This design was run with a modified .lib file in place of the original IHP SG13G2 PDK's. Gate delays, capacitances and power were changed (see the excerpt below), so these are not the results of the original IHP SG13G2. The PDK's .lef, .gds and wire RC files are unchanged.

$ cat config.mk
export PLATFORM = ihp-sg13g2
export DESIGN_NAME = rbm_vote_controller
export DESIGN_NICKNAME = d
export VERILOG_FILES = /design/src/rtl/rbm_vote_controller.sv
export SDC_FILE = /design/constraint.sdc
export NUM_CORES = 1
export LEC_CHECK = 0
export ABC_AREA = 1
export BUFFER_PORTS_ARGS = -buffer_cell sg13g2_buf_4
export CAP_MARGIN = 20
export CORE_MARGIN = 20
export CORE_UTILIZATION = 55
export DETAILED_ROUTE_END_ITERATION = 8
export GPL_TIMING_DRIVEN = 0
export LIB_FILES = /design/modified/sg13g2_stdcell_typ_1p20V_25C.lib
export MAX_ROUTING_LAYER = Metal4
export PLACE_DENSITY = 0.76
export SYNTH_ARGS = -nofsm -noshare
export SYNTH_HDL_FRONTEND = slang
export SYNTH_SLANG_ARGS = --single-unit
$ cat constraint.sdc
create_clock -name clock -period 12.82 [get_ports clock]
set_input_delay 0.641 -clock clock [delete_from_list [all_inputs] [get_ports clock]]
set_output_delay 0.641 -clock clock [all_outputs]
set_load 0.05 [all_outputs]
$ cat src/rtl/rbm_vote_controller.sv
// RBM class-vote accumulator: samples class lines, counts votes, picks winner.
// Optional early stop on a vote lead of MARGIN: define RBM_VOTE_EARLY_STOP_EN.
module rbm_vote_controller #(
  parameter int OUTPUT_DIM = 10,
  parameter int COUNT_W    = 12,
  parameter int ITER_W     = 10,
  parameter int MARGIN     = 8,
  localparam int WIN_W     = (OUTPUT_DIM > 1) ? $clog2(OUTPUT_DIM) : 1
) (
  input  logic                          clock,
  input  logic                          reset,
  input  logic                          start,
  input  logic [ITER_W-1:0]             iter_limit,
  input  logic                          sample_valid,
  input  logic [OUTPUT_DIM-1:0]         sample,
  output logic                          layer_reset,
  output logic [OUTPUT_DIM*COUNT_W-1:0] votes,
  output logic [WIN_W-1:0]              winner,
  output logic [ITER_W-1:0]             iterations,
  output logic                          busy,
  output logic                          finish
);

  typedef enum logic [1:0] {
    S_IDLE,
    S_ARM,
    S_WAIT,
    S_DONE
  } state_e;

  state_e              state_q;
  logic [COUNT_W-1:0]  cnt_q [OUTPUT_DIM];
  logic [COUNT_W-1:0]  cnt_d [OUTPUT_DIM];
  logic [ITER_W-1:0]   iter_q;
  logic [ITER_W-1:0]   iter_d;
  logic [ITER_W-1:0]   lim_q;
  logic [WIN_W-1:0]    win_q;
  logic                busy_q;
  logic                fin_q;
  logic                lr_q;

  logic [COUNT_W-1:0]  best_val;
  logic [WIN_W-1:0]    best_idx;
  logic                last_iter;
  logic                early_stop;

  // Post-update counts; only committed on an accepted sample.
  always_comb begin
    for (int i = 0; i < OUTPUT_DIM; i++) begin
      cnt_d[i] = cnt_q[i];
      if (sample[i] && (cnt_q[i] != {COUNT_W{1'b1}}))
        cnt_d[i] = cnt_q[i] + COUNT_W'(1);
    end
  end

  always_comb begin
    best_val = cnt_d[0];
    best_idx = '0;
    for (int i = 1; i < OUTPUT_DIM; i++) begin
      if (cnt_d[i] > best_val) begin
        best_val = cnt_d[i];
        best_idx = WIN_W'(i);
      end
    end
  end

`ifdef RBM_VOTE_EARLY_STOP_EN
  logic [COUNT_W-1:0] sec_val;
  logic [COUNT_W-1:0] lead;

  always_comb begin
    sec_val = '0;
    for (int i = 0; i < OUTPUT_DIM; i++) begin
      if ((WIN_W'(i) != best_idx) && (cnt_d[i] > sec_val))
        sec_val = cnt_d[i];
    end
  end

  assign lead       = best_val - sec_val;
  assign early_stop = (int'(lead) >= MARGIN);
`else
  assign early_stop = 1'b0;
`endif

  assign iter_d    = iter_q + ITER_W'(1);
  assign last_iter = (iter_d == lim_q);

  always_ff @(posedge clock) begin
    if (!reset) begin
      state_q <= S_IDLE;
      for (int i = 0; i < OUTPUT_DIM; i++)
        cnt_q[i] <= '0;
      iter_q  <= '0;
      lim_q   <= '0;
      win_q   <= '0;
      busy_q  <= 1'b0;
      fin_q   <= 1'b0;
      lr_q    <= 1'b1;
    end else begin
      unique case (state_q)
        S_IDLE, S_DONE: begin
          if (start) begin
            for (int i = 0; i < OUTPUT_DIM; i++)
              cnt_q[i] <= '0;
            iter_q <= '0;
            win_q  <= '0;
            lim_q  <= iter_limit;
            lr_q   <= 1'b1;
            if (iter_limit == '0) begin
              state_q <= S_DONE;
              busy_q  <= 1'b0;
              fin_q   <= 1'b1;
            end else begin
              state_q <= S_ARM;
              busy_q  <= 1'b1;
              fin_q   <= 1'b0;
            end
          end
        end
        S_ARM: begin
          state_q <= S_WAIT;
          lr_q    <= 1'b0;
        end
        S_WAIT: begin
          if (sample_valid) begin
            cnt_q  <= cnt_d;
            iter_q <= iter_d;
            lr_q   <= 1'b1;
            if (last_iter || early_stop) begin
              state_q <= S_DONE;
              busy_q  <= 1'b0;
              fin_q   <= 1'b1;
              win_q   <= best_idx;
            end else begin
              state_q <= S_ARM;
            end
          end
        end
        default: begin
          state_q <= S_IDLE;
          busy_q  <= 1'b0;
          fin_q   <= 1'b0;
          lr_q    <= 1'b1;
        end
      endcase
    end
  end

  for (genvar g = 0; g < OUTPUT_DIM; g++) begin : g_votes
    assign votes[g*COUNT_W +: COUNT_W] = cnt_q[g];
  end

  assign layer_reset = lr_q;
  assign winner      = win_q;
  assign iterations  = iter_q;
  assign busy        = busy_q;
  assign finish      = fin_q;

endmodule

$ cat ihp-sg13g2_excerpts/config.mk
# Excerpt of ihp-sg13g2/config.mk
# A value set with ?= is a default, which the design's own settings replace.
export DONT_USE_CELLS += \
sg13g2_lgcp_1 \
sg13g2_sighold \
sg13g2_slgcp_1 \
sg13g2_dfrbp_2
export IO_PLACER_V ?= Metal2
export IO_PLACER_H ?= Metal3
export MIN_ROUTING_LAYER    ?= Metal2
export MAX_ROUTING_LAYER    ?= Metal5
$ cat ihp-sg13g2_excerpts/tech.lef
# Excerpt of ihp-sg13g2/lef/sg13g2_tech.lef
LAYER Metal1
  TYPE ROUTING ;
  DIRECTION HORIZONTAL ;
  PITCH 0.42 ;
  WIDTH 0.16 ;
END Metal1
LAYER Metal2
  TYPE ROUTING ;
  DIRECTION VERTICAL ;
  PITCH 0.48 ;
  WIDTH 0.20 ;
END Metal2
LAYER Metal3
  TYPE ROUTING ;
  DIRECTION HORIZONTAL ;
  PITCH 0.42 ;
  WIDTH 0.20 ;
END Metal3
LAYER Metal4
  TYPE ROUTING ;
  DIRECTION VERTICAL ;
  PITCH 0.48 ;
  WIDTH 0.20 ;
END Metal4
LAYER Metal5
  TYPE ROUTING ;
  DIRECTION HORIZONTAL ;
  PITCH 0.42 ;
  WIDTH 0.20 ;
END Metal5
# Excerpt of ihp-sg13g2/lef/sg13g2_stdcell.lef
SITE CoreSite
  CLASS CORE ;
  SIZE 0.48 BY 3.78 ;
END CoreSite
$ cat ihp-sg13g2_excerpts/setRC.tcl
# Excerpt of ihp-sg13g2/setRC.tcl
# kohm/um and pF/um, for estimates until the routed wires are extracted.
set_layer_rc -layer Metal2 -resistance 2.53519E-03 -capacitance 1.69121E-04
set_layer_rc -layer Metal3 -resistance 1.54329E-03 -capacitance 1.82832E-04
set_layer_rc -layer Metal4 -resistance 6.31424E-04 -capacitance 1.66454E-04
set_layer_rc -layer Metal5 -resistance 6.84051E-04 -capacitance 8.57431E-05
set_wire_rc -signal -resistance 2.07259E-03 -capacitance 1.73072E-04
set_wire_rc -clock -resistance 2.48603E-03 -capacitance 1.44812E-04
$ cat ihp-sg13g2_excerpts/modified/cells.lib
/* Modified .lib (not the original IHP SG13G2 values) */
/* An excerpt, not the whole library; the values are the modified ones that the flow read. It holds,
   for a selection of cell families, the type with the most total area after synthesis of the first
   run. It also covers part of the worst setup path after synthesis of the first run. Some of that
   path's arcs have their delay table, with only the index points near the path's slews and loads.
   Where several tables fit an arc's edges, the slowest sets its delay; tables that set no delay on
   this path are left out. Further tables are examples, with their first few index points only.
   Everything else is left out. */
/* /design/modified/sg13g2_stdcell_typ_1p20V_25C.lib (modified) */
library (sg13g2_stdcell_typ_1p20V_25C) {
  delay_model : table_lookup;
  capacitive_load_unit (1,pf);
  leakage_power_unit : "1pW";
  time_unit : "1ns";
  voltage_unit : "1V";
  nom_voltage : 1.2;
  power_lut_template (POWER_7x7ds1) {
    variable_1 : input_transition_time;
    variable_2 : total_output_net_capacitance;
  }
  lu_table_template (TIMING_DELAY_7x7ds1) {
    variable_1 : input_net_transition;
    variable_2 : total_output_net_capacitance;
  }
  power_lut_template (passive_POWER_7x1ds1) {
    variable_1 : input_transition_time;
  }
  cell (sg13g2_a21oi_2) {
    area : 14.5152;
    pin (Y) {
      direction : "output";
      function : "!((A1*A2)+B1)";
      timing () {
        related_pin : "B1";
        timing_sense : negative_unate;
        timing_type : combinational;
        when : "(A1 * !A2)";
        cell_fall (TIMING_DELAY_7x7ds1) {
          index_1 ("0.0186, 0.0966");
          index_2 ("0.001, 0.0468, 0.078");
          values ( \
            "0.0218443, 0.0805617, 0.118286", \
            "0.043014, 0.130787, 0.171804" \
          );
        }
      }
    }
    pin (A1) {
      direction : "input";
      capacitance : 0.00505734;
    }
    pin (A2) {
      direction : "input";
      capacitance : 0.00528984;
    }
    pin (B1) {
      direction : "input";
      capacitance : 0.0049069;
    }
  }
  cell (sg13g2_a22oi_1) {
    area : 10.8486;
    cell_leakage_power : 124.979;
    pin (Y) {
      direction : "output";
      function : "!((A1*A2)+(B1*B2))";
    }
    pin (A1) {
      direction : "input";
      capacitance : 0.00270014;
    }
    pin (A2) {
      direction : "input";
      capacitance : 0.00269325;
    }
    pin (B1) {
      direction : "input";
      capacitance : 0.00264295;
    }
    pin (B2) {
      direction : "input";
      capacitance : 0.00262339;
    }
  }
  cell (sg13g2_and3_1) {
    area : 12.7008;
    cell_leakage_power : 152.528;
    pin (X) {
      direction : "output";
      function : "(A*B*C)";
      timing () {
        related_pin : "A";
        timing_sense : positive_unate;
        timing_type : combinational;
        cell_rise (TIMING_DELAY_7x7ds1) {
          index_1 ("0.0186, 0.0966, 0.174");
          index_2 ("0.001, 0.0234");
          values ( \
            "0.127659, 0.235021", \
            "0.172814, 0.280902", \
            "0.205686, 0.315953" \
          );
        }
      }
    }
    pin (A) {
      direction : "input";
      capacitance : 0.00182572;
    }
    pin (B) {
      direction : "input";
      capacitance : 0.00181038;
    }
    pin (C) {
      direction : "input";
      capacitance : 0.00181619;
    }
  }
  cell (sg13g2_buf_16) {
    area : 45.36;
    cell_leakage_power : 761.965;
    pin (X) {
      direction : "output";
      function : "A";
      timing () {
        related_pin : "A";
        timing_sense : positive_unate;
        timing_type : combinational;
        cell_rise (TIMING_DELAY_7x7ds1) {
          index_1 ("0.0186, 0.0966");
          index_2 ("0.001, 0.3744, 0.624");
          values ( \
            "0.0800365, 0.185817, 0.248824", \
            "0.133862, 0.24135, 0.304224" \
          );
        }
      }
    }
    pin (A) {
      direction : "input";
      capacitance : 0.0170499;
    }
  }
  cell (sg13g2_dfrbpq_1) {
    area : 48.9888;
    cell_leakage_power : 403.308;
    pin (Q) {
      direction : "output";
      function : "IQ";
      timing () {
        related_pin : "CLK";
        timing_sense : non_unate;
        timing_type : rising_edge;
        cell_rise (TIMING_DELAY_7x7ds1) {
          index_1 ("0.0186, 0.0966");
          index_2 ("0.0234, 0.039, 0.0648");
          values ( \
            "0.310178, 0.370821, 0.471439", \
            "0.363583, 0.424388, 0.524504" \
          );
        }
      }
    }
    pin (CLK) {
      direction : "input";
      capacitance : 0.00227114;
      internal_power () {
        rise_power (passive_POWER_7x1ds1) {
          index_1 ("0.0186, 0.0966, 0.174");
          values ( \
            "0.00718042, 0.00692933, 0.00694648" \
          );
        }
      }
    }
    pin (D) {
      direction : "input";
      capacitance : 0.00116409;
    }
    pin (RESET_B) {
      direction : "input";
      capacitance : 0.00417106;
    }
    ff (IQ,IQN) {
      clear : "RESET_B'";
      clocked_on : "CLK";
      next_state : "D";
    }
  }
  cell (sg13g2_inv_1) {
    area : 5.4432;
    cell_leakage_power : 43.4722;
    pin (Y) {
      direction : "output";
      function : "!(A)";
      internal_power () {
        related_pin : "A";
        rise_power (POWER_7x7ds1) {
          index_1 ("0.0186, 0.0966");
          index_2 ("0.001, 0.0234, 0.039");
          values ( \
            "0.000835104, 0.00107389, 0.00107061", \
            "0.000834856, 0.000940968, 0.00098313" \
          );
        }
      }
    }
    pin (A) {
      direction : "input";
      capacitance : 0.0028101;
    }
  }
  cell (sg13g2_inv_2) {
    area : 7.2576;
    pin (Y) {
      direction : "output";
      function : "!(A)";
      timing () {
        related_pin : "A";
        timing_sense : negative_unate;
        timing_type : combinational;
        cell_rise (TIMING_DELAY_7x7ds1) {
          index_1 ("0.0966, 0.174, 0.3294");
          index_2 ("0.001, 0.0468");
          values ( \
            "0.0346734, 0.130517", \
            "0.0425663, 0.164908", \
            "0.0519885, 0.21845" \
          );
        }
      }
    }
    pin (A) {
      direction : "input";
      capacitance : 0.00556138;
    }
  }
  cell (sg13g2_nand2_1) {
    area : 7.2576;
    cell_leakage_power : 90.9951;
    pin (Y) {
      direction : "output";
      function : "!(A*B)";
    }
    pin (A) {
      direction : "input";
      capacitance : 0.00219331;
    }
    pin (B) {
      direction : "input";
      capacitance : 0.00226337;
    }
  }
  cell (sg13g2_nand2_2) {
    area : 10.8864;
    pin (Y) {
      direction : "output";
      function : "!(A*B)";
      timing () {
        related_pin : "A";
        timing_sense : negative_unate;
        timing_type : combinational;
        cell_fall (TIMING_DELAY_7x7ds1) {
          index_1 ("0.0186, 0.0966, 0.174, 0.3294, 0.6408");
          index_2 ("0.001, 0.0468");
          values ( \
            "0.0449696, 0.208149", \
            "0.078836, 0.275214", \
            "0.0979442, 0.333466", \
            "0.123664, 0.425116", \
            "0.160932, 0.561704" \
          );
        }
      }
    }
    pin (A) {
      direction : "input";
      capacitance : 0.00424963;
    }
    pin (B) {
      direction : "input";
      capacitance : 0.00434198;
    }
  }
  cell (sg13g2_nor2_1) {
    area : 7.2576;
    cell_leakage_power : 77.9481;
    pin (Y) {
      direction : "output";
      function : "!(A+B)";
      internal_power () {
        related_pin : "B";
        rise_power (POWER_7x7ds1) {
          index_1 ("0.0186, 0.0966, 0.174");
          index_2 ("0.001, 0.0234");
          values ( \
            "0.00118087, 0.00140174", \
            "0.00113677, 0.00126783", \
            "0.00121823, 0.00125614" \
          );
        }
      }
    }
    pin (A) {
      direction : "input";
      capacitance : 0.00337515;
    }
    pin (B) {
      direction : "input";
      capacitance : 0.00324016;
    }
  }
  cell (sg13g2_nor2_2) {
    area : 10.8864;
    pin (Y) {
      direction : "output";
      function : "!(A+B)";
      timing () {
        related_pin : "B";
        timing_sense : negative_unate;
        timing_type : combinational;
        cell_rise (TIMING_DELAY_7x7ds1) {
          index_1 ("0.0186, 0.0966");
          index_2 ("0.001, 0.0234");
          values ( \
            "0.0344776, 0.110242", \
            "0.0572592, 0.147899" \
          );
        }
      }
    }
    pin (A) {
      direction : "input";
      capacitance : 0.00644169;
    }
    pin (B) {
      direction : "input";
      capacitance : 0.0062208;
    }
  }
  cell (sg13g2_nor2b_2) {
    area : 12.7008;
    pin (Y) {
      direction : "output";
      function : "!(A+!B_N)";
      timing () {
        related_pin : "A";
        timing_sense : negative_unate;
        timing_type : combinational;
        cell_rise (TIMING_DELAY_7x7ds1) {
          index_1 ("0.0186, 0.0966, 0.174");
          index_2 ("0.001, 0.0468");
          values ( \
            "0.0341013, 0.185279", \
            "0.0569489, 0.22449", \
            "0.0684906, 0.261762" \
          );
        }
      }
    }
    pin (A) {
      direction : "input";
      capacitance : 0.00629553;
    }
    pin (B_N) {
      direction : "input";
      capacitance : 0.00297532;
    }
  }
  cell (sg13g2_o21ai_1) {
    area : 9.072;
    cell_leakage_power : 139.304;
    pin (Y) {
      direction : "output";
      function : "!((A1+A2)*B1)";
      timing () {
        related_pin : "A1";
        timing_sense : negative_unate;
        timing_type : combinational;
        cell_rise (TIMING_DELAY_7x7ds1) {
          index_1 ("0.0186, 0.0966");
          index_2 ("0.001, 0.0234, 0.039");
          values ( \
            "0.0868939, 0.290715, 0.430279", \
            "0.123953, 0.332842, 0.472774" \
          );
        }
      }
    }
    pin (A1) {
      direction : "input";
      capacitance : 0.00273096;
    }
    pin (A2) {
      direction : "input";
      capacitance : 0.00270589;
    }
    pin (B1) {
      direction : "input";
      capacitance : 0.0025998;
    }
  }
  cell (sg13g2_tiehi) {
    area : 7.2576;
    cell_leakage_power : 68.518;
    pin (L_HI) {
      direction : "output";
      function : "1";
    }
  }
  cell (sg13g2_xnor2_1) {
    area : 14.5152;
    cell_leakage_power : 169.447;
    pin (Y) {
      direction : "output";
      function : "!(A^B)";
      timing () {
        related_pin : "B";
        timing_sense : non_unate;
        timing_type : combinational;
        cell_fall (TIMING_DELAY_7x7ds1) {
          index_1 ("0.0186, 0.0966, 0.174, 0.3294");
          index_2 ("0.001, 0.0234, 0.039");
          values ( \
            "0.0404677, 0.132936, 0.195047", \
            "0.0655047, 0.16836, 0.231298", \
            "0.0808232, 0.198542, 0.264402", \
            "0.100591, 0.248348, 0.322256" \
          );
        }
      }
    }
    pin (A) {
      direction : "input";
      capacitance : 0.00427256;
    }
    pin (B) {
      direction : "input";
      capacitance : 0.00386712;
    }
  }
}
(results with the modified .lib)
# Cells and area after synthesis of the first run, for the excerpt's cell types
[synth_cells_by_type]
columns = ["cell_type", "count", "total_area_um2"]
rows = [
  ["dfrbpq_1", 149, 7299.3],
  ["nor2_1", 385, 2794.2],
  ["inv_1", 359, 1954.1],
  ["xnor2_1", 102, 1480.6],
  ["a22oi_1", 130, 1410.3],
  ["nor2_2", 77, 838.3],
  ["nand2_1", 109, 791.1],
  ["a21oi_2", 41, 595.1],
  ["buf_16", 12, 544.3],
  ["nand2_2", 46, 500.8],
  ["nor2b_2", 24, 304.8],
  ["inv_2", 18, 130.6],
  ["o21ai_1", 6, 54.4],
  ["and3_1", 4, 50.8],
  ["tiehi", 1, 7.3],
  ["other types (18)", 515, 5134.8],
  ["all cells", 1978, 23890.7],
]

# Cell delays on the worst setup path before layout of the first run
# Ideal clock, no wire load.
[synth_path_start]
kind = "flip-flop to flip-flop"
launch_clock_arrival_ns = 0.0000
[synth_path_arcs]
columns = ["cell_type", "arc", "edges", "input_slew_ns", "fanout", "load_pF", "arc_delay_ns"]
rows = [
  ["dfrbpq_1", "CLK -> Q", "rise -> rise", 0.0000, 5, 0.0641, 0.4561],
  ["nand2_2", "A -> Y", "rise -> fall", 0.3728, 3, 0.0153, 0.2274],
  ["inv_2", "A -> Y", "fall -> rise", 0.1795, 1, 0.0043, 0.0519],
  ["nand2_2", "A -> Y", "rise -> fall", 0.0438, 3, 0.0124, 0.0992],
  ["nor4_2", "C -> Y", "fall -> rise", 0.0868, 3, 0.0104, 0.1878],
  ["nand2_2", "A -> Y", "rise -> fall", 0.1696, 3, 0.0159, 0.1728],
  ["nor3_2", "C -> Y", "fall -> rise", 0.1338, 3, 0.0122, 0.1448],
  ["xnor2_1", "B -> Y", "rise -> rise", 0.1404, 4, 0.0158, 0.1792],
  ["xnor2_1", "B -> Y", "rise -> fall", 0.1656, 2, 0.0065, 0.1078],
  ["nor2_1", "B -> Y", "fall -> rise", 0.0647, 1, 0.0022, 0.0628],
  ["nand2_1", "A -> Y", "rise -> fall", 0.0517, 1, 0.0061, 0.1023],
  ["nor2b_2", "A -> Y", "fall -> rise", 0.0847, 3, 0.0088, 0.0814],
  ["(+82 left out)", "-", "-", "-", "-", "-", "-"],
  ["nor2_1", "A -> Y", "fall -> rise", 0.0320, 1, 0.0033, 0.0663],
  ["nor2_1", "B -> Y", "rise -> fall", 0.0572, 1, 0.0032, 0.0429],
  ["nor2_1", "B -> Y", "fall -> rise", 0.0426, 2, 0.0054, 0.0767],
  ["nor2b_2", "B_N -> Y", "rise -> rise", 0.0745, 1, 0.0043, 0.1284],
  ["nand2_2", "A -> Y", "rise -> fall", 0.0435, 1, 0.0061, 0.0750],
  ["nor2_2", "B -> Y", "fall -> rise", 0.0582, 2, 0.0072, 0.0690],
  ["nand2_2", "A -> Y", "rise -> fall", 0.0603, 1, 0.0052, 0.0797],
  ["a21oi_2", "A2 -> Y", "fall -> rise", 0.0581, 3, 0.0171, 0.1234],
  ["inv_2", "A -> Y", "rise -> fall", 0.1069, 1, 0.0026, 0.0396],
  ["a21oi_1", "A1 -> Y", "fall -> rise", 0.0261, 1, 0.0050, 0.0798],
  ["a21oi_2", "B1 -> Y", "rise -> fall", 0.0797, 1, 0.0061, 0.0474],
  ["nor2_2", "B -> Y", "fall -> rise", 0.0924, 1, 0.0012, 0.0567],
]
[synth_capture]
arrival_time_ns = 10.6101
t_required_ns = 12.6465
path_slack_ns = 2.0365

(results with the modified .lib)
==> reports/results.tsv, run 1 <==
metric	value	unit
fin_util	73.9	%
worstSkewPairLatency	0.57	ns
hold_path.class	in -> reg	
grt_max_degree	17	
overflow	0	
hpwl	46.3	mm
clk_pin_slew	0.04	ns
setup_ws	-0.197	ns
arrival	13.42	ns
finalPower	0.00195	W
antenna_cells	0	
min_period_over_period	102	%
die-height	248	um
drtIter0Drc	1062	
rr_endpoint	winner[1]	
tightest_slew	0.493	ns
wl_metal4	4.97	mm
rsz0062_at_grt	true	
synth_cell_type_count	33	
pwr-share-seq	21.6	%
drv_fanout	1	
relSlewSlack	80.3	%
power.internal	0.00103	W
syn2layout_area_growth	31.2	%
rr_startpoint	votes[7]	
drc	0	
r2r_slack	-0.20	ns
p_per_area	62.1	nW/um^2
ir_drop	2.76	mV
finalSetupViolCount	4	
first_pass_iters	5	
leakage	886	nW
ant_nets	0	
ys_seq_elements	149	
metal2Wirelength	29.4	mm
yosys_warnings	1	
cts_buffers	49	
fp.dieW	248	um
root_buffer	buf_8	
metal3_length	27.2	mm
drive_gt1_share	23.3	%
worstSetupEndpointType	flip-flop	
io_pins	161	
hold_buffers	0	
grt_pass1_wl	92.3	mm
violations	max-fanout violations, negative setup slack	
wl_per_cell	24.1	um
coreArea	42400	um^2
p_comb_share	57.0	%
antenna_found_initial	0	
clock-sinks	149	
ff2ff_path_depth	115	
max_clock_freq	76.8	MHz
portBuffers	159	
status	finished, violations left	
period_minus_slack	13.02	ns
taps	0	
grt_pass1_vias	13900	
worst_clock_skew	0.0119	ns
critical-path-slowest-cell	dfrbpq_1	
htreeDepth	5	
nets	2572	
cpPeakStageDelay	0.31	ns
vias	14600	
netlist_area	23900	um^2
critPathLaunchType	flip-flop	
start_util	56.3	%
routabilityCongestion	0.666	
power_switching	0.000915	W
die-area	61700	um^2
drv_cap	0	
whs_endpoint	lim_q[7]	
synth_cells	1978	
crit_fanout	8	
syn_area_per_cell	12.1	um^2
routed_via_density	5.70	
hold_depth	3	
maxSlewViolCount	0	
swShare	47.0	%
clockBufferDepth	3	
grtUsageTotal	17.6	%
rows	54	
cp.required	13.22	ns
seq_area_frac_synth	30.6	%
critical_path_class	reg -> reg	
pwr-share-clk	21.4	%
crit_top_cell	buf_16	
wl	61.6	mm
hold_start	iter_limit[7]	
hold_violations	0	
cts_tree	done	
[power groups by stage]
stage | sequential, W | clock [W] | combinational (W)
final | 0.000419 | 0.000417 | 0.00111
after global routing | 0.000420 | 0.000444 | 0.00122
after CTS | 0.000419 | 0.000419 | 0.000967
after detailed placement | 0.000424 | 0 | 0.000877
after global placement | 0.000424 | 0 | 0.000830
after floorplan | 0.000429 | 0 | 0.000673
[synth_stat cells, drive strengths merged]
cell type	n	area (um^2)
nor3	132	1300
xor2	37	537
xnor2	102	1480
nand2b	6	54.4
nor2b	107	1060
and3	4	50.8
nand4	20	218
buf	83	1230
nor2	462	3630
a22oi	130	1410
nand3	23	209
and4	2	29.0
nor4	11	131
inv	380	2130
dfrbpq	149	7300
nand2	155	1290
tiehi	1	7.26
a21oi	162	1690
o21ai	6	54.4
a21o	3	38.1
nand3b	3	38.1
[cell families after synthesis]
family | Yosys count | synth area share [%]
DFF | 149 | 30.6
buffers and inverters | 463 | 14.1
and+or+nand+nor | 925 | 33.5
other | 1 | 0.0304
xor gates and xnor gates | 139 | 8.45
AOI/OAI and AO/OA | 301 | 13.4
[how the worst max path moves through the flow]
stage,start,to,slack [ns],cells past startpoint
6_report,votes[7],winner[1],-0.20,115
5_1_grt,votes[7],winner[1],-1.10,117
4_1_cts,votes[16],winner[1],0.01,117
3_5_place_dp,sample[1],winner[1],-4.87,113
3_3_place_gp,sample[0],winner[1],0.77,97
2_1_floorplan,votes[1],winner[3],2.04,105
[layer usage]
metal	track usage, %	up-vias	part of all wire [%]
Metal5	-	-	0
Metal2	30.8	6507	48
Metal1	-	7338	-
Metal3	20.5	730	44
Metal4	0.567	0	8.1
[placed cells by master (no fill, tap or decap), types with 76 or more instances in the layout]
cell | Yosys | final
a22oi_1 | 130 | 130
nor2_2 | 77 | 116
nor3_1 | 118 | 102
nor2b_1 | 83 | 76
buf_4 | 3 | 162
a21oi_1 | 121 | 101
tiehi | 1 | 149
buf_1 | 59 | 263
inv_1 | 359 | 351
nand2_1 | 109 | 90
nor2_1 | 385 | 346
xnor2_1 | 102 | 102
dfrbpq_1 | 149 | 137
[area by class of cell]
cell class              instances  area (um^2)
plain buffers                  73          953
clock buffers                  60         1580
inverters                     380         2150
repair buffers                381         4560
multi-input cells            1365        13700
flip-flops and latches        149         7320
fillers                      2050        11100
tie cells                     149         1080
[state kept, by name, indices dropped and copies added, names as in the netlist]
| register | flops |
|---|---|
| votes | 120 |
| iterations | 10 |
| lim_q | 10 |
| winner | 4 |
| state_q | 2 |
| busy | 1 |
| finish | 1 |
| layer_reset | 1 |
[stage by stage]
step                      area, um^2  hold WS [ns]  worst slack [ns]  cells  setup TNS (ns)
after global routing           31300         0.281             -1.10   2557           -4.25
after global placement         27300         0.399             0.774   2285               0
final                          31300         0.318            -0.197   2557          -0.623
after CTS                      30400         0.285            0.0102   2499               0
after floorplan                25000         0.392              2.04   2126               0
after detailed placement       27700         0.411             -4.87   2342          -19.33
[critical path, delay by kind of cell (launching register included)]
| kind | cells | cell delay (ns) |
|---|---|---|
| AND/OR/NAND/NOR | 59 | 6.15 |
| buffers and inverters | 37 | 4.16 |
| XOR/XNOR | 1 | 0.26 |
| AO/OA/AOI/OAI | 18 | 1.90 |
| flip-flops | 1 | 0.31 |
[what timing repair did]
action	4_1_cts	5_1_grt
pin swaps	61	86
setup endpoints to repair	4	4
setup buffers	105	76
gates resized for setup	106	95
endpoints found under the hold margin	0	0
No activity file was read; power rests on OpenSTA's default activity.
==> run 2, diff against run 1 <==
--- a/config.mk
+++ b/config.mk
@@ -14,7 +14,7 @@
 export GPL_TIMING_DRIVEN = 0
 export LIB_FILES = /design/modified/sg13g2_stdcell_typ_1p20V_25C.lib
 export MAX_ROUTING_LAYER = Metal4
-export PLACE_DENSITY = 0.76
+export PLACE_DENSITY = 0.83
 export SYNTH_ARGS = -nofsm -noshare
 export SYNTH_HDL_FRONTEND = slang
 export SYNTH_SLANG_ARGS = --single-unit
(results with the modified .lib)
==> run 2 against run 1 <==
Net effect: the run still ends with max-fanout violations, negative setup slack unresolved; maximum frequency fell by 1.5%; clock skew rose by 0.0020 ns; combinational power barely moved; setup slack got worse by 0.20 ns; routed wire length rose by 3.7%; core utilization rose by 0.30 points; critical path depth rose by 1; global-route usage rose by 0.35 points.
==> reports/results.tsv, run 2 (synthesized netlist as in run 1, its figures left out) <==
metric	value	unit
taps	0	
drv_fanout	1	
crit_top_cell	buf_16	
clk_pin_slew	0.04	ns
clock-sinks	149	
layout.cells.most_common	nor2_1	
critical_path_class	reg -> reg	
hold_path.class	in -> reg	
drv_cap	0	
cts_buffers	49	
arrival	13.61	ns
hold_start	iter_limit[7]	
swShare	47.0	%
final_cell_mix	346 x nor2_1, 345 x inv_1, 255 x buf_1	
worst_clock_skew	0.0139	ns
wl_per_cell	25.0	um
first_pass_iters	5	
coreArea	42400	um^2
ir_drop	2.15	mV
power.internal	0.00103	W
root_buffer	buf_8	
htreeDepth	5	
hold_depth	3	
cp.required	13.21	ns
max_clock_freq	75.7	MHz
violations	max-fanout violations, negative setup slack	
critPathLaunchType	flip-flop	
vias	15000	
hold_buffers	0	
syn2layout_area_growth	31.7	%
period_minus_slack	13.22	ns
clockBufferDepth	3	
tightest_slew	0.461	ns
die-height	248	um
drtIter0Drc	1225	
rr_endpoint	winner[1]	
rows	54	
routabilityCongestion	0.675	
p_per_area	61.7	nW/um^2
top_layer	Metal4	
worstSkewPairLatency	0.57	ns
pwr-share-seq	21.6	%
ant_nets	0	
antenna_cells	0	
leakage	902	nW
die-area	61700	um^2
final_cell_area	31500	um^2
hold_violations	0	
p_comb_share	56.9	%
relSlewSlack	81.6	%
rsz0062_at_grt	true	
start_util	56.3	%
overflow	0	
cp-startpoint	votes[15]	
wl	63.9	mm
fp.dieW	248	um
routed_via_density	5.86	
hpwl	47.2	mm
metal2Wirelength	31.0	mm
whs_endpoint	lim_q[7]	
nets	2569	
power_switching	0.000914	W
fillCellCount	1970	
min_period_over_period	103	%
largest_reg_flops	120	
grt_pass1_vias	14100	
grt_max_degree	17	
drive_gt1_share	24.3	%
io_pins	161	
critical-path-slowest-cell	dfrbpq_1	
maxSlewViolCount	0	
cts_tree	done	
drc	0	
finalSetupViolCount	4	
status	finished, violations left	
place_area	27700	um^2
grtUsageTotal	17.9	%
r2r_slack	-0.40	ns
worstSetupEndpointType	flip-flop	
rr_startpoint	votes[15]	
setup_ws	-0.398	ns
finalPower	0.00194	W
grt_pass1_wl	94.1	mm
metal3_length	27.0	mm
antenna_found_initial	0	
pwr-share-clk	21.5	%
cpPeakStageDelay	0.33	ns
crit_fanout	8	
post-place-ws	-4.93	ns
portBuffers	159	
ff2ff_path_depth	116	
wl_metal4	5.88	mm
run 2: cell types whose count changed in the layout (fill, tap and decap cells not counted), moves of 3 or more:
cell      delta
inv_1        -6
nor2b_2      +3
dfrbpq_2     +8
buf_1        -8
dfrbpq_1     -8
inv_4        +5
buf_8        +5
nor2b_1      -3
run 2: per-layer routing:
metal / GRT usage, % / up-vias
Metal1: - / 7347
Metal2: 32.6 / 6749
Metal3: 19.9 / 873
Metal4: 0.708 / 0
Metal5: - / -
run 2: critical path: cells and delay by family (launching register included):
kind            cells  cell delay, ns
compound gates     17            1.97
xor+xnor            2            0.39
flops               1            0.33
buf+inv            40            4.39
simple gates       57            5.93
run 2: power by group through the flow:
stage / Combinational [W] / Sequential, W / Clock, W
global route: 0.00122 / 0.000420 / 0.000444
detailed placement: 0.000879 / 0.000424 / 0
floorplan: 0.000673 / 0.000429 / 0
finish: 0.00111 / 0.000420 / 0.000418
global placement: 0.000822 / 0.000424 / 0
CTS: 0.000989 / 0.000420 / 0.000419
run 2: worst max-delay path by stage:
stage	depth (start not counted)	to	slack [ns]
2_1_floorplan	105	winner[3]	2.04
3_3_place_gp	102	winner[3]	0.88
3_5_place_dp	113	winner[1]	-4.93
4_1_cts	114	winner[1]	0.0003
5_1_grt	111	winner[2]	-1.16
6_report	116	winner[1]	-0.40
run 2: what timing repair did:
action,CTS,global route
pin swaps,80,82
endpoints found under the setup margin,4,4
setup buffers,89,74
resized for setup,148,76
run 2: stage by stage:
step	TNS, ns	hold WS, ns	util (%)	cells
after detailed placement	-19.56	0.412	65.3	2342
after CTS	0	0.297	72.4	2486
after global placement	0	0.395	64.3	2285
final	-1.42	0.333	74.2	2554
after global routing	-4.50	0.298	74.2	2554
after floorplan	0	0.392	-	2126
run 2: area by class of cell:
class	count	area (um^2)	share of cell area, %
tie	149	1080	3.44
clock buffer	60	1580	5.03
inverter	380	2180	6.91
multi-input combinational	1365	13700	43.6
timing repair buffer	377	4590	14.6
buffer	74	976	3.10
sequential	149	7340	23.3
==> run 3, diff against run 2 <==
--- a/config.mk
+++ b/config.mk
@@ -9,12 +9,12 @@
 export BUFFER_PORTS_ARGS = -buffer_cell sg13g2_buf_4
 export CAP_MARGIN = 20
 export CORE_MARGIN = 20
-export CORE_UTILIZATION = 55
+export CORE_UTILIZATION = 45
 export DETAILED_ROUTE_END_ITERATION = 8
 export GPL_TIMING_DRIVEN = 0
 export LIB_FILES = /design/modified/sg13g2_stdcell_typ_1p20V_25C.lib
 export MAX_ROUTING_LAYER = Metal4
-export PLACE_DENSITY = 0.83
+export PLACE_DENSITY = 0.71
 export SYNTH_ARGS = -nofsm -noshare
 export SYNTH_HDL_FRONTEND = slang
 export SYNTH_SLANG_ARGS = --single-unit
(results with the modified .lib)
==> run 3 against run 2 <==
Net effect: the flow finishes with violations (max-fanout violations); critical path depth fell by 9; first-iteration DRC count is 40% lower; clock-buffer cell count stayed put; core utilization is 15 points lower; sequential power is essentially flat; die area up 18%; setup slack better by 0.44 ns; combinational power fell by 7%.
==> reports/results.tsv, run 3 (synthesized netlist as in run 1, its figures left out) <==
metric	value	unit
timing.hold.ws	0.328	ns
relSlewSlack	80.3	%
critPathLaunchType	flip-flop	
path_delay_family	simple AND/OR/NAND/NOR gates	
max_clock_freq	78.3	MHz
cts_tree	done	
post-place-ws	-4.77	ns
min_period_over_period	99.6	%
worst-path-buf-inv	35	
swShare	46.1	%
cp.required	13.22	ns
fp.dieW	270	um
finalSetupViolCount	0	
hold_violations	0	
setup_ws	0.0456	ns
antenna_cells	0	
crit_top_cell	buf_16	
tightest_slew	0.494	ns
clockBufferDepth	3	
hpwl	48.3	mm
wl_per_cell	24.3	um
worstSkewPairLatency	0.57	ns
drc	0	
syn2layout_area_growth	28.8	%
cpPeakStageDelay	0.31	ns
start_util	45.8	%
portBuffers	159	
ant_nets	0	
die-area	73100	um^2
nets	2516	
critical-path-slowest-cell	dfrbpq_2	
pwr-share-clk	22.3	%
final_cell_mix	355 x nor2_1, 351 x inv_1, 204 x buf_1	
hold_path.class	in -> reg	
grt_pass1_vias	13800	
p_per_area	60.4	nW/um^2
cts_buffers	49	
hold_buffers	0	
clk_pin_slew	0.04	ns
power.internal	0.00100	W
rows	60	
crit_fanout	8	
arrival	13.18	ns
leakage	1620	nW
p_comb_share	55.2	%
drv_cap	0	
fillCellCount	2921	
power_switching	0.000858	W
worstSetupEndpointType	flip-flop	
overflow	0	
period_minus_slack	12.77	ns
wl	60.7	mm
drv_fanout	1	
drtIter0Drc	740	
coreArea	52100	um^2
pwr-share-seq	22.6	%
layout.cells.most_common	nor2_1	
clock-sinks	149	
root_buffer	buf_8	
worst_clock_skew	0.0114	ns
io_pins	161	
antenna_found_initial	0	
rsz0062_at_grt	true	
finalPower	0.00186	W
grtUsageTotal	14.8	%
routabilityCongestion	0.678	
maxSlewViolCount	0	
taps	0	
first_pass_iters	5	
critical_path_class	reg -> reg	
grt_pass1_wl	92.0	mm
violations	max-fanout violations	
htreeDepth	5	
routed_via_density	5.63	
die-height	270	um
grt_max_degree	17	
vias	14100	
largest_reg_flops	120	
ir_drop	2.57	mV
drive_gt1_share	23.0	%
status	finished, violations left	
-- run 3: worst paths after layout --
kind	cells past startpoint	slack [ns]	startpoint	end
max reg2reg	107	0.05	votes[9]	winner[1]
min reg2reg	2	0.43	lim_q[7]	lim_q[7]
max	107	0.05	votes[9]	winner[1]
min	3	0.33	iter_limit[0]	lim_q[0]
-- run 3: power groups by stage --
stage / logic [W] / clock network (W) / registers [W]
final: 0.00103 / 0.000414 / 0.000419
after global routing: 0.00114 / 0.000443 / 0.000420
after CTS: 0.000937 / 0.000420 / 0.000419
after detailed placement: 0.000877 / 0 / 0.000424
after global placement: 0.000833 / 0 / 0.000424
after floorplan: 0.000673 / 0 / 0.000429
-- run 3: cell type report --
type                       count  area [um^2]  area share, %
buffer                        75          983           3.20
clock buffer                  60         1580           5.15
inverter                     380         2150           7.00
multi-input combinational   1365        13600           44.2
sequential                   149         7320           23.8
tie                          149         1080           3.51
timing repair buffer         323         4060           13.2
-- run 3: worst min-delay path, stage by stage --
cell,delay [ns]
buf_4,0.09
nor2_1,0.07
nor3_1,0.04
-- run 3: per-stage QoR --
step | setup TNS (ns) | utilization (%) | instance area (um^2) | std cells
detailed placement | -18.99 | 53.1 | 27700 | 2342
global placement | 0 | 52.3 | 27300 | 2285
global route | -3.29 | 59.0 | 30800 | 2501
finish | 0 | 59.0 | 30800 | 2501
CTS | 0 | 57.6 | 30000 | 2451
floorplan | 0 | - | 25000 | 2126
-- run 3: timing repair --
item                                    CTS  global route
endpoints found under the setup margin    4             4
resized for setup                        99            74
endpoints found under the hold margin     0             0
setup buffers                            51            56
pin swaps                                49            75
-- run 3: layer usage --
layer / part of all wire [%] / routed length (um) / up-vias / track usage [%]
Metal4: 5.7 / 3480 / 0 / 0.237
Metal3: 45 / 27000 / 498 / 17.3
Metal2: 50 / 30200 / 6339 / 26.1
Metal5: 0 / 0 / - / -
Metal1: - / - / 7245 / -
